## src/rtl/bnn_weight_streamer_if.sv

```systemverilog
// bnn_weight_streamer_if
//   Host write port and core-loader stream port of the BNN weight streamer,
//   bundled so the host/config side and the streamer share one connection.
//   Signals:
//     wr_en/wr_addr/wr_data : host byte write into the weight buffer
//     wr_reject             : one-cycle pulse, the previous write was ignored
//     start/stall           : begin a full stream / pause emission
//     wt_nibble/load_en     : nibble and its valid strobe to the core loader
//     busy/done             : streaming in progress / end-of-stream pulse
//   modport master : host side (drives writes, start, stall)
//   modport slave  : streamer side
interface bnn_weight_streamer_if #(
  parameter int ADDR_W   = 4,
  parameter int WEIGHT_W = 8
) ();
  logic                  wr_en;
  logic [ADDR_W-1:0]     wr_addr;
  logic [WEIGHT_W-1:0]   wr_data;
  logic                  wr_reject;
  logic                  start;
  logic                  stall;
  logic [WEIGHT_W/2-1:0] wt_nibble;
  logic                  load_en;
  logic                  busy;
  logic                  done;

  modport master (
    output wr_en, wr_addr, wr_data, start, stall,
    input  wr_reject, wt_nibble, load_en, busy, done
  );

  modport slave (
    input  wr_en, wr_addr, wr_data, start, stall,
    output wr_reject, wt_nibble, load_en, busy, done
  );
endinterface

```

## src/rtl/bnn_weight_streamer.sv

```systemverilog
// bnn_weight_streamer
//   Transmit side of the BNN nibble-serial weight-load path. Keeps a local
//   copy of every neuron weight byte and, on start, streams all of them
//   low nibble first, neuron 0..NUM_NEURONS-1, into the core loader.
//   Ports:
//     clk_i   : clock
//     reset_i : synchronous active-high reset; reloads the core power-on
//               weights so a start straight after reset replays them
//     ws_if   : slave modport of bnn_weight_streamer_if (host writes,
//               start/stall, nibble stream, busy/done, wr_reject)
//   All outputs are registered except busy, which is decoded from state.
module bnn_weight_streamer #(
  parameter int NUM_NEURONS = 12,
  parameter int WEIGHT_W    = 8,
  parameter int ADDR_W      = 4,
  parameter logic [NUM_NEURONS-1:0][WEIGHT_W-1:0] DEFAULT_WTS = {
    8'h0F, 8'hF7, 8'h62, 8'hF9, 8'h3A, 8'h67,
    8'hB7, 8'hED, 8'h18, 8'h7A, 8'h41, 8'hA0
  }
) (
  input  logic                  clk_i,
  input  logic                  reset_i,
  bnn_weight_streamer_if.slave  ws_if
);

  localparam int HALF    = WEIGHT_W / 2;
  localparam int NIB_CNT = 2 * NUM_NEURONS;
  localparam int NIB_W   = $clog2(NIB_CNT);
  localparam logic [NIB_W-1:0]  NIB_LAST  = NIB_W'(NIB_CNT - 1);
  localparam logic [ADDR_W:0]   NUM_N_EXT = (ADDR_W + 1)'(NUM_NEURONS);

  typedef enum logic [1:0] {S_IDLE, S_STREAM, S_DONE} state_e;

  typedef struct packed {
    logic                en;
    logic [ADDR_W-1:0]   addr;
    logic [WEIGHT_W-1:0] data;
  } wr_req_t;

  state_e                             state_q, state_d;
  logic [NIB_W-1:0]                   nib_idx_q, nib_idx_d;
  logic [HALF-1:0]                    nib_q, nib_d;
  logic                               load_en_q, load_en_d;
  logic                               done_q, done_d;
  logic                               wr_reject_q, wr_reject_d;
  logic [NUM_NEURONS-1:0][WEIGHT_W-1:0] buf_q, buf_d;

  wr_req_t             wr_req;
  logic                addr_ok;
  logic                wr_ok;
  logic [WEIGHT_W-1:0] rd_byte;

  assign wr_req  = '{en: ws_if.wr_en, addr: ws_if.wr_addr, data: ws_if.wr_data};
  assign addr_ok = {1'b0, wr_req.addr} < NUM_N_EXT;

  // Byte currently being serialized; nib_idx[0] picks the half.
  assign rd_byte = buf_q[nib_idx_q[NIB_W-1:1]];

  always_comb begin
    state_d     = state_q;
    nib_idx_d   = nib_idx_q;
    nib_d       = nib_q;
    load_en_d   = 1'b0;
    done_d      = 1'b0;
    buf_d       = buf_q;
    // Buffer is frozen while streaming so the core never sees a torn byte.
    wr_ok       = wr_req.en && addr_ok && (state_q != S_STREAM);
    wr_reject_d = wr_req.en && !wr_ok;
    if (wr_ok) buf_d[wr_req.addr] = wr_req.data;

    case (state_q)
      S_IDLE: begin
        if (ws_if.start) begin
          state_d   = S_STREAM;
          nib_idx_d = '0;
        end
      end
      S_STREAM: begin
        // On stall, nibble and index hold; the core keeps its half-byte.
        if (!ws_if.stall) begin
          nib_d     = nib_idx_q[0] ? rd_byte[WEIGHT_W-1:HALF] : rd_byte[HALF-1:0];
          load_en_d = 1'b1;
          if (nib_idx_q == NIB_LAST) begin
            state_d   = S_DONE;
            nib_idx_d = '0;
          end else begin
            nib_idx_d = nib_idx_q + 1'b1;
          end
        end
      end
      S_DONE: begin
        done_d  = 1'b1;
        state_d = S_IDLE;
      end
      default: state_d = S_IDLE;
    endcase
  end

  always_ff @(posedge clk_i) begin
    if (reset_i) begin
      state_q     <= S_IDLE;
      nib_idx_q   <= '0;
      nib_q       <= '0;
      load_en_q   <= 1'b0;
      done_q      <= 1'b0;
      wr_reject_q <= 1'b0;
      buf_q       <= DEFAULT_WTS;
    end else begin
      state_q     <= state_d;
      nib_idx_q   <= nib_idx_d;
      nib_q       <= nib_d;
      load_en_q   <= load_en_d;
      done_q      <= done_d;
      wr_reject_q <= wr_reject_d;
      buf_q       <= buf_d;
    end
  end

  assign ws_if.wt_nibble = nib_q;
  assign ws_if.load_en   = load_en_q;
  assign ws_if.done      = done_q;
  assign ws_if.wr_reject = wr_reject_q;
  assign ws_if.busy      = (state_q == S_STREAM);

endmodule
```

## src/flat_wrapper.sv

```systemverilog
// flat-port wrapper written by rule: the top's interface ports become plain ports
module bnn_weight_streamer_flat 
#(
  parameter int NUM_NEURONS = 12,
  parameter int WEIGHT_W    = 8,
  parameter int ADDR_W      = 4,
  parameter logic [NUM_NEURONS-1:0][WEIGHT_W-1:0] DEFAULT_WTS = {
    8'h0F, 8'hF7, 8'h62, 8'hF9, 8'h3A, 8'h67,
    8'hB7, 8'hED, 8'h18, 8'h7A, 8'h41, 8'hA0
  }
)
  (clk_i, reset_i, ws_if_wr_en, ws_if_wr_addr, ws_if_wr_data, ws_if_start, ws_if_stall, ws_if_wr_reject, ws_if_wt_nibble, ws_if_load_en, ws_if_busy, ws_if_done);
  bnn_weight_streamer_if #(.ADDR_W(ADDR_W), .WEIGHT_W(WEIGHT_W)) ws_if_i ();
  input  logic clk_i;
  input  logic reset_i;
  input wire logic [$bits(ws_if_i.wr_en)-1:0] ws_if_wr_en;
  input wire logic [$bits(ws_if_i.wr_addr)-1:0] ws_if_wr_addr;
  input wire logic [$bits(ws_if_i.wr_data)-1:0] ws_if_wr_data;
  input wire logic [$bits(ws_if_i.start)-1:0] ws_if_start;
  input wire logic [$bits(ws_if_i.stall)-1:0] ws_if_stall;
  output wire logic [$bits(ws_if_i.wr_reject)-1:0] ws_if_wr_reject;
  output wire logic [$bits(ws_if_i.wt_nibble)-1:0] ws_if_wt_nibble;
  output wire logic [$bits(ws_if_i.load_en)-1:0] ws_if_load_en;
  output wire logic [$bits(ws_if_i.busy)-1:0] ws_if_busy;
  output wire logic [$bits(ws_if_i.done)-1:0] ws_if_done;
  assign ws_if_i.wr_en = ws_if_wr_en;
  assign ws_if_i.wr_addr = ws_if_wr_addr;
  assign ws_if_i.wr_data = ws_if_wr_data;
  assign ws_if_i.start = ws_if_start;
  assign ws_if_i.stall = ws_if_stall;
  assign ws_if_wr_reject = ws_if_i.wr_reject;
  assign ws_if_wt_nibble = ws_if_i.wt_nibble;
  assign ws_if_load_en = ws_if_i.load_en;
  assign ws_if_busy = ws_if_i.busy;
  assign ws_if_done = ws_if_i.done;
  bnn_weight_streamer #(.NUM_NEURONS(NUM_NEURONS), .WEIGHT_W(WEIGHT_W), .ADDR_W(ADDR_W), .DEFAULT_WTS(DEFAULT_WTS)) u_core (.clk_i(clk_i), .reset_i(reset_i), .ws_if(ws_if_i));
endmodule
```

## config.mk

```make
export PLATFORM = asap7
export DESIGN_NAME = bnn_weight_streamer_flat
export DESIGN_NICKNAME = d
export VERILOG_FILES = /design/src/rtl/bnn_weight_streamer_if.sv /design/src/rtl/bnn_weight_streamer.sv /design/src/flat_wrapper.sv
export SDC_FILE = /design/constraint.sdc
export NUM_CORES = 1
export LEC_CHECK = 0
export ABC_AREA = 1
export BUFFER_PORTS_ARGS = -buffer_cell BUFx3_ASAP7_75t_R
export CORE_ASPECT_RATIO = 0.5
export CORE_MARGIN = 1.5
export CORE_UTILIZATION = 45
export CORNER = WC
export CTS_BUF_LIST = BUFx2_ASAP7_75t_R
export CTS_CLUSTER_DIAMETER = 20
export DETAILED_ROUTE_END_ITERATION = 8
export PLACE_DENSITY = 0.66
export SETUP_SLACK_MARGIN = 10.0
export SYNTH_ARGS = -nofsm -noshare
export SYNTH_HDL_FRONTEND = slang
export SYNTH_SLANG_ARGS = --single-unit
export TNS_END_PERCENT = 30
```

## constraint.sdc

```tcl
# times in ps, capacitances in fF
create_clock -name clk_i -period 370 [get_ports clk_i]
set_input_delay 74 -clock clk_i [delete_from_list [all_inputs] [get_ports clk_i]]
set_output_delay 74 -clock clk_i [all_outputs]
set_load 0.5 [all_outputs]
```

==> results of run 1 <==
timing repair:
item	CTS	global route
gates resized for setup	30	6
pin swaps	12	10
hold buffers	10	2
gates cloned	3	1
setup endpoints to repair	103	107
setup buffers	23	7
hold endpoints to repair	28	2
sequential cells by signal, indices dropped and copies added (netlist names):
register and flops:
u_core.buf_q 96, u_core.nib_idx_q 5, u_core.ws_if.wr_reject 1, u_core.ws_if.done 1
u_core.ws_if.wt_nibble 4, u_core.state_q 2, u_core.ws_if.load_en 1
logic make-up after synthesis:
kind of cell    Yosys count  share of synthesized area (%)
compound gates          299                          38.22
simple gates            143                          15.53
buf+inv                 138                          10.15
flops                   110                          36.09
area by class of cell:
type,count,area share (%)
clock buffer,10,0.7344
clock inverter,6,0.7638
inverter,86,3.922
multi-input combinational,446,48.90
sequential,110,32.34
tap,72,2.115
timing repair buffer,120,11.22
power by group:
part           internal, mW  switching (mW)  total (mW)
sequential            0.285         0.00414       0.290
clock                0.0299          0.0970       0.127
combinational        0.0347          0.0508      0.0865
total                 0.350           0.152       0.503
routing by layer:
layer,vias up,wire (um)
M5,0,26
M6,0,0
M1,2456,-
M3,345,895
M4,29,227
M2,3488,937
M7,-,0
critical path: cells and delay by family (launching register included):
family                 cells  cell delay, ps
AO/OA/AOI/OAI              2              57
flip-flops                 1             111
AND/OR/NAND/NOR            2             129
buffers and inverters      2              71
cell usage after synthesis, drive strengths merged, types with 11 or more instances:
| library cell | number | share of area [%] |
|---|---|---|
| AND2 | 29 | 2.9 |
| AO21 | 24 | 2.4 |
| AOI21 | 113 | 15 |
| BUF | 52 | 5.8 |
| DFFHQN | 110 | 36 |
| INV | 86 | 4.3 |
| NAND2 | 19 | 1.9 |
| NOR2 | 42 | 4.8 |
| OA21 | 50 | 5.7 |
| OAI21 | 103 | 14 |
| OR2 | 11 | 1.1 |
| OR3 | 23 | 2.3 |
worst paths after layout:
check	startpoint	endpoint	slack, ps
setup / recovery	u_core.state_q[1]$_SDFFE_PP0P_	u_core.buf_q[85]$_SDFFE_PP1P_	-25
hold / removal	ws_if_wr_data[7]	u_core.buf_q[71]$_SDFFE_PP1P_	11
setup reg to reg	u_core.state_q[1]$_SDFFE_PP0P_	u_core.buf_q[85]$_SDFFE_PP1P_	-25
hold reg to reg	u_core.buf_q[20]$_SDFFE_PP1P_	u_core.buf_q[20]$_SDFFE_PP1P_	72
==> parameters.txt, run 1 <==
Parameter                              Value

Critical path
  Critical path class    reg2reg
  Data arrival time of the critical path    487 ps
  Peak per-stage delay on the critical path    111 ps
  Most common cell type on the critical path    OAI21x1
  Worst Setup End Kind    flop
  Critical path launch point type    flop
  Crit path required time    about 460 ps
  Max stage delay cell, worst path    DFFHQNx1
  R2R depth    6
  Largest fanout of any net on the critical path    13
  Crit-path cells    INVx4 -> OAI21x1 -> OR3x2 -> NOR2x2 -> BUFx3 -> OAI21x1

STA
  Setup TNS    -1018 ps
  Minimum setup slack in the final design    -25.21 ps
  Part of the cycle the worst path needs    106.8%
  Number of max-slew violations in the final report    0
  Number of hold violations in the final report    0
  Setup repair after global routing missed its margin    true
  Post-layout minimum cycle time    395.2 ps
  Clock tree skew after final layout    14.90 ps
  Relative slew margins    between 40% and 50%
  Fmax    2530 MHz
  Hold Slack    11.14 ps
  Actual transition at the worst max-transition pin    176.9 ps
  Number of endpoints failing setup at the final stage    85

Routing
  Residual DRC    0
  Vias per inst    7.433
  DRT antenna net count    0
  Aggregate routed wire length    2.087 mm
  Number of DRC markers in iteration 0    around 140
  Count of TritonRoute iterations in the first routing pass    4
  Avg WL per Cell    roughly 2.5 um
  Overall via count from detail_route    between 6000 and 7000

Cells and area
  Finished Core Util    51.53%
  Post-route non-filler standard cell count    850
  Number of filler cells placed in the layout    roughly 1000
  Fraction of layout cells with a size suffix above 1    32.26%
  Commonest non-fill, non-tap cell in the layout    AOI21x1
  Multi-input gate area    48.54 um^2
  Register cell area after layout    32.11 um^2
  Top library cells by usage in the layout, fill and taps aside    AOI21x1, DFFHQNx1, OAI21x1
  Final cell area excluding filler cells    99.26 um^2
  Total Nets Final    790
  Number of diodes    0
  Area delta synth->final    11.68%

Floorplan
  Count of pins on the block boundary    25
  Die Footprint    296.0 um^2
  Row cnt    36
  Total core area    192.6 um^2
  Floorplan die height    between 10 and 15 um
  Initial Util    ~46%
  Width of the chip    22.88 um

Place
  Global placer's final weighted congestion    0.6235
  Half-perimeter wire length after detailed placement    roughly 1.5 mm
  Number of I/O port buffers    24
  Instance area at placement    ~90 um^2
  Pre-CTS setup slack    -12.90 ps
  Number of placed instances with taps included    788

Clocking
  Number of buffers created by CTS    9
  H-tree Lvls    3
  Clock Latency Late Sink    between 100 and 150 ps
  CTS tree    done
  Deepest clock path buffer count    2
  Sink count of the clock tree    110
  Clock transition at the register clock pins on the worst setup and hold paths after CTS    89 ps
  Cell at the root of the clock tree    BUFx2

Worst hold path
  Hold Path Depth    4
  Path type of the worst min-delay path    in2reg

Global route
  GRT Total Usage    8.603%
  M2 GRT Util    between 20% and 30%
  Global Route M4 Usage    2.927%
  M3 GRT Util    14.72%
  Overflow after GRT    0
  GRT Max-Usage Layer    M2
  Largest net degree at the start of global routing    34
  First-pass GRT wire length    3.129 mm
  Number of global-route vias before repair    5478

Status
  Outcome    finished, violations left
  Violations in the final reports    negative setup slack

Yosys
  FF+latch count, synth    110
  Synthesized instance count    690
  Count of synthesis-stage warnings from yosys    1
  Number of nets produced by synthesis    707
  Distinct cells, synth    24
  Synthesized area    between 80 and 90 um^2
  Async set-reset flop share out of synthesis    0%
  Predominant post-synthesis flop cell    DFFHQNx1
  Mean post-synth cell area    about 0.13 um^2
  Proportion of synthesized chip area in sequential cells    36.09%

Power and ir drop
  Power per cell area    5070 nW/um^2
  PnR Total Power    approximately 500 uW
  Max IR drop VDD    roughly 1600 uV
  Leakage power    1378 nW

Job
  Max-capacitance violation count    0
No activity file was read; power rests on OpenSTA's default activity.
==> run 2, diff against run 1 <==
- ABC_AREA: 1 -> unset
==> run 2 against run 1 <==
  * The flow still finishes with violations (negative setup slack)
  * Sequential cell count unchanged
  * Sequential share of layout area is 4.4 points higher
  * Count of clock-buffer cells in the layout down 1
  * Area after synthesis shrank 4.1%
  * Worst setup slack worse by 24 ps
  * Critical path depth unchanged
  * Clock power is 6% lower
  * Final area shrank 12%
  * Global-route usage decreased by 1.2 points
  * Via count decreased by 10%
  * Core utilization is 3.9 points lower
  * Sequential power down 1%
  * Critical endpoint is now u_core.ws_if.wt_nibble[2]$_SDFFE_PP0P_
==> parameters.txt, run 2 <==
Parameter                              Value

Routing
  Vias per inst    7.570 (was 7.433)
  M4 routed wirelength    148 um (was 227 um)
  Avg WL per Cell    2.290 um (was 2.455 um)
  Aggregate routed wire length    1.713 mm (was 2.087 mm)
  Overall via count from detail_route    5662 (was 6318)
  Count of TritonRoute iterations in the first routing pass    3 (was 4)
  M2 layer wirelength in the final routing    767 um (was 937 um)
  Residual DRC    0 (unchanged)
  DRT antenna net count    0 (unchanged)
  Number of DRC markers in iteration 0    149 (was 138)
  Wire length on M3    763 um (was 895 um)

Floorplan
  Die Footprint    285.9 um^2 (was 296.0 um^2)
  Initial Util    46.38% (was 46.14%)
  Count of pins on the block boundary    25 (unchanged)
  Row cnt    35 (was 36)
  Total core area    183.7 um^2 (was 192.6 um^2)
  Floorplan die height    12.73 um (was 12.94 um)
  Width of the chip    22.46 um (was 22.88 um)

Global route
  Overflow after GRT    0 (unchanged)
  Number of global-route vias before repair    5105 (was 5478)
  Largest net degree at the start of global routing    35 (was 34)
  GRT Total Usage    7.414% (was 8.603%)
  First-pass GRT wire length    2.723 mm (was 3.129 mm)

STA
  Setup TNS    -1980 ps (was -1018 ps)
  Setup repair after global routing missed its margin    true (unchanged)
  Number of max-slew violations in the final report    0 (unchanged)
  Post-layout minimum cycle time    419.5 ps (was 395.2 ps)
  Part of the cycle the worst path needs    113.4% (was 106.8%)
  Fmax    2384 MHz (was 2530 MHz)
  Number of hold violations in the final report    0 (unchanged)
  Clock tree skew after final layout    15.05 ps (was 14.90 ps)
  Relative slew margins    57.14% (was 44.71%)
  Number of endpoints failing setup at the final stage    102 (was 85)
  Actual transition at the worst max-transition pin    137.2 ps (was 176.9 ps)
  Minimum setup slack in the final design    -49.47 ps (was -25.21 ps)

Place
  Global placer's final weighted congestion    0.5721 (was 0.6235)
  Number of I/O port buffers    24 (unchanged)
  Half-perimeter wire length after detailed placement    1.141 mm (was 1.462 mm)
  Instance area at placement    84.65 um^2 (was 92.76 um^2)
  Number of placed instances with taps included    720 (was 788)

Clocking
  Deepest clock path buffer count    2 (unchanged)
  H-tree Lvls    3 (unchanged)
  Clock transition at the register clock pins on the worst setup and hold paths after CTS    86 ps (was 89 ps)
  Cell at the root of the clock tree    BUFx2 (unchanged)
  Number of buffers created by CTS    9 (unchanged)
  Clock Latency Late Sink    115 ps (was 119 ps)
  CTS tree    done (unchanged)
  Sink count of the clock tree    110 (unchanged)

Cells and area
  Number of flip-flops in the largest register    96 (unchanged)
  Total Nets Final    690 (was 790)
  Final cell area excluding filler cells    87.45 um^2 (was 99.26 um^2)
  Register bank with the most flops    u_core.buf_q (unchanged)
  Top library cells by usage in the layout, fill and taps aside    NAND2x1, DFFHQNx1, AO21x1 (was AOI21x1, DFFHQNx1, OAI21x1)
  Number of diodes    0 (unchanged)
  Area delta synth->final    2.635% (was 11.68%)
  Post-route non-filler standard cell count    748 (was 850)
  Fraction of layout cells with a size suffix above 1    38.20% (was 32.26%)
  Commonest non-fill, non-tap cell in the layout    NAND2x1 (was AOI21x1)

Critical path
  Data arrival time of the critical path    511 ps (was 487 ps)
  Critical path launch point type    flop (unchanged)
  Largest fanout of any net on the critical path    17 (was 13)
  Critical path class    reg2reg (unchanged)
  Crit path required time    462 ps (about the same)
  First element of the critical path    u_core.nib_idx_q[1]$_SDFFE_PP0P_ (was u_core.state_q[1]$_SDFFE_PP0P_)
  Crit Reg-Reg Startpoint    u_core.nib_idx_q[1]$_SDFFE_PP0P_ (was u_core.state_q[1]$_SDFFE_PP0P_)
  Worst Setup End Kind    flop (unchanged)

Status
  Outcome    finished, violations left (unchanged)
  Violations in the final reports    negative setup slack (unchanged)

Yosys
  Synthesized instance count    690 (unchanged)
  Synth top area share    37.65% (was 36.09%)
  Async set-reset flop share out of synthesis    0% (unchanged)
  Top cell types by occurrence after synthesis    NAND2x1, DFFHQNx1, AO21x1 (was AOI21x1, DFFHQNx1, OAI21x1)
  Area contributors post-synth    DFFHQNx1, NAND2x1, OA211x2 (was DFFHQNx1, AOI21x1, OAI21x1)
  Number of nets produced by synthesis    707 (unchanged)
  Distinct cells, synth    27 (was 24)
  Count of synthesis-stage warnings from yosys    1 (unchanged)
  Proportion of synthesized chip area in sequential cells    37.65% (was 36.09%)
  Top cell type by total area after synthesis    DFFHQNx1 (unchanged)
  Synthesized area    85.21 um^2 (was 88.88 um^2)
  Most frequently used cell type in the post-synthesis netlist    NAND2x1 (was AOI21x1)
  Predominant post-synthesis flop cell    DFFHQNx1 (unchanged)
  FF+latch count, synth    110 (unchanged)
  Mean post-synth cell area    0.1235 um^2 (was 0.1288 um^2)

Power and ir drop
  Power per cell area    5231 nW/um^2 (was 5070 nW/um^2)
  Max IR drop VDD    1707 uV (was 1610 uV)
  Leakage power    1239 nW (was 1378 nW)

Worst hold path
  Hold path startpoint    ws_if_wr_data[0] (was ws_if_wr_data[7])
  Path type of the worst min-delay path    in2reg (unchanged)

Job
  Max-capacitance violation count    0 (unchanged)
[run 2: per-layer routing]
| layer | vias to the layer above | share of wire, % | global-route usage [%] |
|---|---|---|---|
| M7 | - | 0 | 0 |
| M4 | 33 | 8.6 | 2.152 |
| M1 | 2222 | - | - |
| M2 | 3144 | 45 | 19.04 |
| M5 | 0 | 2.0 | 1.568 |
| M3 | 263 | 45 | 13.42 |
| M6 | 0 | 0 | 0 |
[run 2: path summary, 6_finish.rpt]
check / end / slack, ps / depth (start not counted)
worst max-delay path: u_core.ws_if.wt_nibble[2]$_SDFFE_PP0P_ / -49 / 6
worst min register to register: u_core.ws_if.wt_nibble[1]$_SDFFE_PP0P_ / 98 / 2
worst min-delay path: u_core.buf_q[0]$_SDFFE_PP0P_ / 12 / 2
worst max register to register: u_core.ws_if.wt_nibble[2]$_SDFFE_PP0P_ / -49 / 6
[run 2: cell type report]
cell class / instances / area (um^2)
Clock buffer: 9 / 0.6561
Clock inverter: 7 / 0.5249
Fill cell: 938 / 96.26
Inverter: 45 / 2.012
Multi-Input combinational cell: 433 / 42.44
Sequential cell: 110 / 32.11
Tap cell: 70 / 2.041
Timing Repair Buffer: 74 / 7.669
[run 2: cells by family after synthesis]
group	synth area share, %
AOI/OAI and AO/OA	22.72
xor gates and xnor gates	0.1882
and+or+nand+nor	26.51
DFF	37.65
buffers and inverters	12.94
[run 2: report_power, final]
group | internal (mW) | total (mW) | switching [mW]
clock network | 0.0264 | 0.119 | 0.0930
registers | 0.282 | 0.286 | 0.00368
logic | 0.0249 | 0.0518 | 0.0260
total | 0.334 | 0.457 | 0.123
[run 2: worst max-delay path, cell delays in order (launching register included)]
cell,delay (ps)
DFFHQNx3,150
BUFx6f,53
NAND2x1,25
OA211x2,40
OR3x1,30
AO221x1,44
AND4x1,46
[run 2: stage by stage]
stage               hold slack (ps)  util, %  power, mW  setup WS [ps]
floorplan                     92.66        -     0.3384         -10.73
global placement              98.90    46.08     0.3457         -24.89
detailed placement            98.38    46.08     0.3460         -29.33
CTS                           2.511    47.30     0.4572         -42.90
global route                  1.132    47.60     0.4705         -54.62
finish                        12.08    47.60     0.4574         -49.47
[run 2: what timing repair did]
item	4_1_cts	5_1_grt
pin swaps	10	7
hold buffers	4	3
gates cloned	1	0
setup buffers	4	0
hold endpoints to repair	6	6
resized for setup	7	7
endpoints found under the setup margin	51	109
==> run 3, diff against run 2 <==
==> constraint.sdc (replaced) <==
# times in ps, capacitances in fF
create_clock -name clk_i -period 370 [get_ports clk_i]
set_input_delay 74 -clock clk_i [delete_from_list [all_inputs] [get_ports clk_i]]
set_output_delay 74 -clock clk_i [all_outputs]
set_load 10 [all_outputs]
==> run 3 against run 2 <==
  * Hold slack better by 0.77 ps
  * Routed wire length rose by 0.82%
  * Clock power is essentially flat
  * Sequential power about the same
  * The run still ends with negative setup slack unresolved
==> parameters.txt, run 3 (synthesized netlist as in run 2, its figures left out) <==
Parameter                              Value

Critical path
  Largest fanout of any net on the critical path    17 (unchanged)
  First element of the critical path    u_core.nib_idx_q[1]$_SDFFE_PP0P_ (unchanged)
  Worst Setup End Kind    flop (unchanged)
  Capture point of the worst path    u_core.ws_if.wt_nibble[2]$_SDFFE_PP0P_ (unchanged)
  Crit path required time    461 ps (was 462 ps)
  Crit Reg-Reg Startpoint    u_core.nib_idx_q[1]$_SDFFE_PP0P_ (unchanged)
  Terminus of the critical flop-to-flop path    u_core.ws_if.wt_nibble[2]$_SDFFE_PP0P_ (unchanged)
  R2R depth    6 (unchanged)
  Critical path class    reg2reg (unchanged)
  Critical path launch point type    flop (unchanged)
  FF-to-FF setup slack    -49 ps (about the same)
  Data arrival time of the critical path    510 ps (was 511 ps)

Place
  Pre-CTS setup slack    -29.33 ps (unchanged)
  Global placer's final weighted congestion    0.5721 (unchanged)
  Half-perimeter wire length after detailed placement    1.141 mm (unchanged)
  Number of I/O port buffers    24 (unchanged)
  Number of placed instances with taps included    720 (unchanged)
  Instance area at placement    84.65 um^2 (unchanged)

Floorplan
  Total core area    183.7 um^2 (unchanged)
  Die Footprint    285.9 um^2 (unchanged)
  Count of pins on the block boundary    25 (unchanged)
  Initial Util    46.38% (unchanged)
  Row cnt    35 (unchanged)
  Floorplan die height    12.73 um (unchanged)
  Width of the chip    22.46 um (unchanged)

STA
  Setup repair after global routing missed its margin    true (unchanged)
  Number of max-slew violations in the final report    0 (unchanged)
  Actual transition at the worst max-transition pin    136.6 ps (was 137.2 ps)
  Minimum setup slack in the final design    -48.64 ps (was -49.47 ps)
  Part of the cycle the worst path needs    113.1% (was 113.4%)
  Relative slew margins    57.32% (was 57.14%)
  Setup TNS    -2049 ps (was -1980 ps)
  Hold Slack    12.85 ps (was 12.08 ps)
  Post-layout minimum cycle time    418.6 ps (was 419.5 ps)
  Number of hold violations in the final report    0 (unchanged)
  Number of endpoints failing setup at the final stage    102 (unchanged)
  Fmax    2389 MHz (was 2384 MHz)
  Clock tree skew after final layout    13.63 ps (was 15.05 ps)

Cells and area
  Post-route non-filler standard cell count    752 (was 748)
  Multi-input gate area    42.44 um^2 (unchanged)
  Top library cells by usage in the layout, fill and taps aside    NAND2x1, DFFHQNx1, AO21x1 (unchanged)
  Fraction of layout cells with a size suffix above 1    38.71% (was 38.20%)
  Register cell area after layout    32.11 um^2 (unchanged)
  Number of filler cells placed in the layout    927 (was 938)
  Total Nets Final    694 (was 690)
  Commonest non-fill, non-tap cell in the layout    NAND2x1 (unchanged)
  Register bank with the most flops    u_core.buf_q (unchanged)
  Number of flip-flops in the largest register    96 (unchanged)
  Area delta synth->final    3.576% (was 2.635%)
  Number of diodes    0 (unchanged)
  Final cell area excluding filler cells    88.25 um^2 (was 87.45 um^2)

Clocking
  CTS tree    done (unchanged)
  Number of buffers created by CTS    9 (unchanged)
  Cell at the root of the clock tree    BUFx2 (unchanged)
  Deepest clock path buffer count    2 (unchanged)
  Clock Latency Late Sink    113 ps (was 115 ps)
  Sink count of the clock tree    110 (unchanged)
  H-tree Lvls    3 (unchanged)
  Clock transition at the register clock pins on the worst setup and hold paths after CTS    85 ps (was 86 ps)

Routing
  Vias per inst    7.581 (was 7.570)
  Avg WL per Cell    2.297 um (was 2.290 um)
  Residual DRC    0 (unchanged)
  DRT antenna net count    0 (unchanged)
  Overall via count from detail_route    5701 (was 5662)
  Number of DRC markers in iteration 0    158 (was 149)
  Count of TritonRoute iterations in the first routing pass    2 (was 3)
  Aggregate routed wire length    1.727 mm (was 1.713 mm)

Global route
  Largest net degree at the start of global routing    35 (unchanged)
  Overflow after GRT    0 (unchanged)
  GRT Total Usage    7.411% (was 7.414%)
  Number of global-route vias before repair    5107 (was 5105)
  First-pass GRT wire length    2.723 mm (unchanged)

Job
  Max-capacitance violation count    0 (unchanged)

Worst hold path
  Path type of the worst min-delay path    in2reg (unchanged)

Status
  Outcome    finished, violations left (unchanged)
  Violations in the final reports    negative setup slack (unchanged)

Power and ir drop
  Max IR drop VDD    1704 uV (was 1707 uV)
  Power per cell area    5245 nW/um^2 (was 5231 nW/um^2)
  Leakage power    1266 nW (was 1239 nW)
[run 3: timing repair]
action                     4_1_cts  5_1_grt
gates resized for setup         23       10
setup endpoints to repair       55      111
setup buffers                    5        2
hold buffers                     4        3
cloned                           1        1
hold endpoints to repair         6        6
pin swaps                       12        7
[run 3: critical path, stage by stage, from the launching register on]
cell	delay, ps
DFFHQNx3	152
BUFx12f	47
AND2x2	33
AO21x1	37
AOI221x1	26
AO221x1	49
AND4x1	46
[run 3: cell type report]
class | instances | area share [%]
inverter | 45 | 2.296
multi-input combinational | 433 | 48.09
tap | 70 | 2.313
sequential | 110 | 36.38
clock buffer | 9 | 0.7434
clock inverter | 7 | 0.5947
timing repair buffer | 78 | 9.582
[run 3: routing by layer]
| layer | part of all wire [%] | wire, um | track usage (%) | vias up |
|---|---|---|---|---|
| M3 | 44 | 760 | 13.39 | 291 |
| M1 | - | - | - | 2230 |
| M4 | 8.8 | 152 | 2.152 | 30 |
| M6 | 0 | 0 | 0 | 0 |
| M5 | 1.9 | 33 | 1.568 | 0 |
| M2 | 45 | 781 | 19.05 | 3150 |
| M7 | 0 | 0 | 0 | - |
[run 3: power breakdown]
| group | leakage, nW | switching (mW) | internal [mW] |
|---|---|---|---|
| registers | 323 | 0.00374 | 0.282 |
| clock network | 16.3 | 0.0926 | 0.0264 |
| logic | 926 | 0.0303 | 0.0265 |
| total | 1270 | 0.127 | 0.335 |
[run 3: worst min path at each step]
stage / startpoint / end / cells past startpoint
2_1_floorplan: ws_if_start / u_core.state_q[0]$_SDFFE_PP0P_ / 2
3_3_place_gp: u_core.ws_if.wt_nibble[1]$_SDFFE_PP0P_ / u_core.ws_if.wt_nibble[1]$_SDFFE_PP0P_ / 2
3_5_place_dp: u_core.ws_if.wt_nibble[1]$_SDFFE_PP0P_ / u_core.ws_if.wt_nibble[1]$_SDFFE_PP0P_ / 2
4_1_cts: ws_if_stall / u_core.state_q[1]$_SDFFE_PP0P_ / 4
5_1_grt: ws_if_wr_data[0] / u_core.buf_q[16]$_SDFFE_PP0P_ / 2
6_report: ws_if_wr_data[0] / u_core.buf_q[56]$_SDFFE_PP0P_ / 2
[run 3: per-stage QoR]
step / power (mW) / utilization (%)
finish: 0.4629 / 48.04
global route: 0.4764 / 48.04
CTS: 0.4630 / 47.63
detailed placement: 0.3499 / 46.08
global placement: 0.3497 / 46.08
floorplan: 0.3423 / -
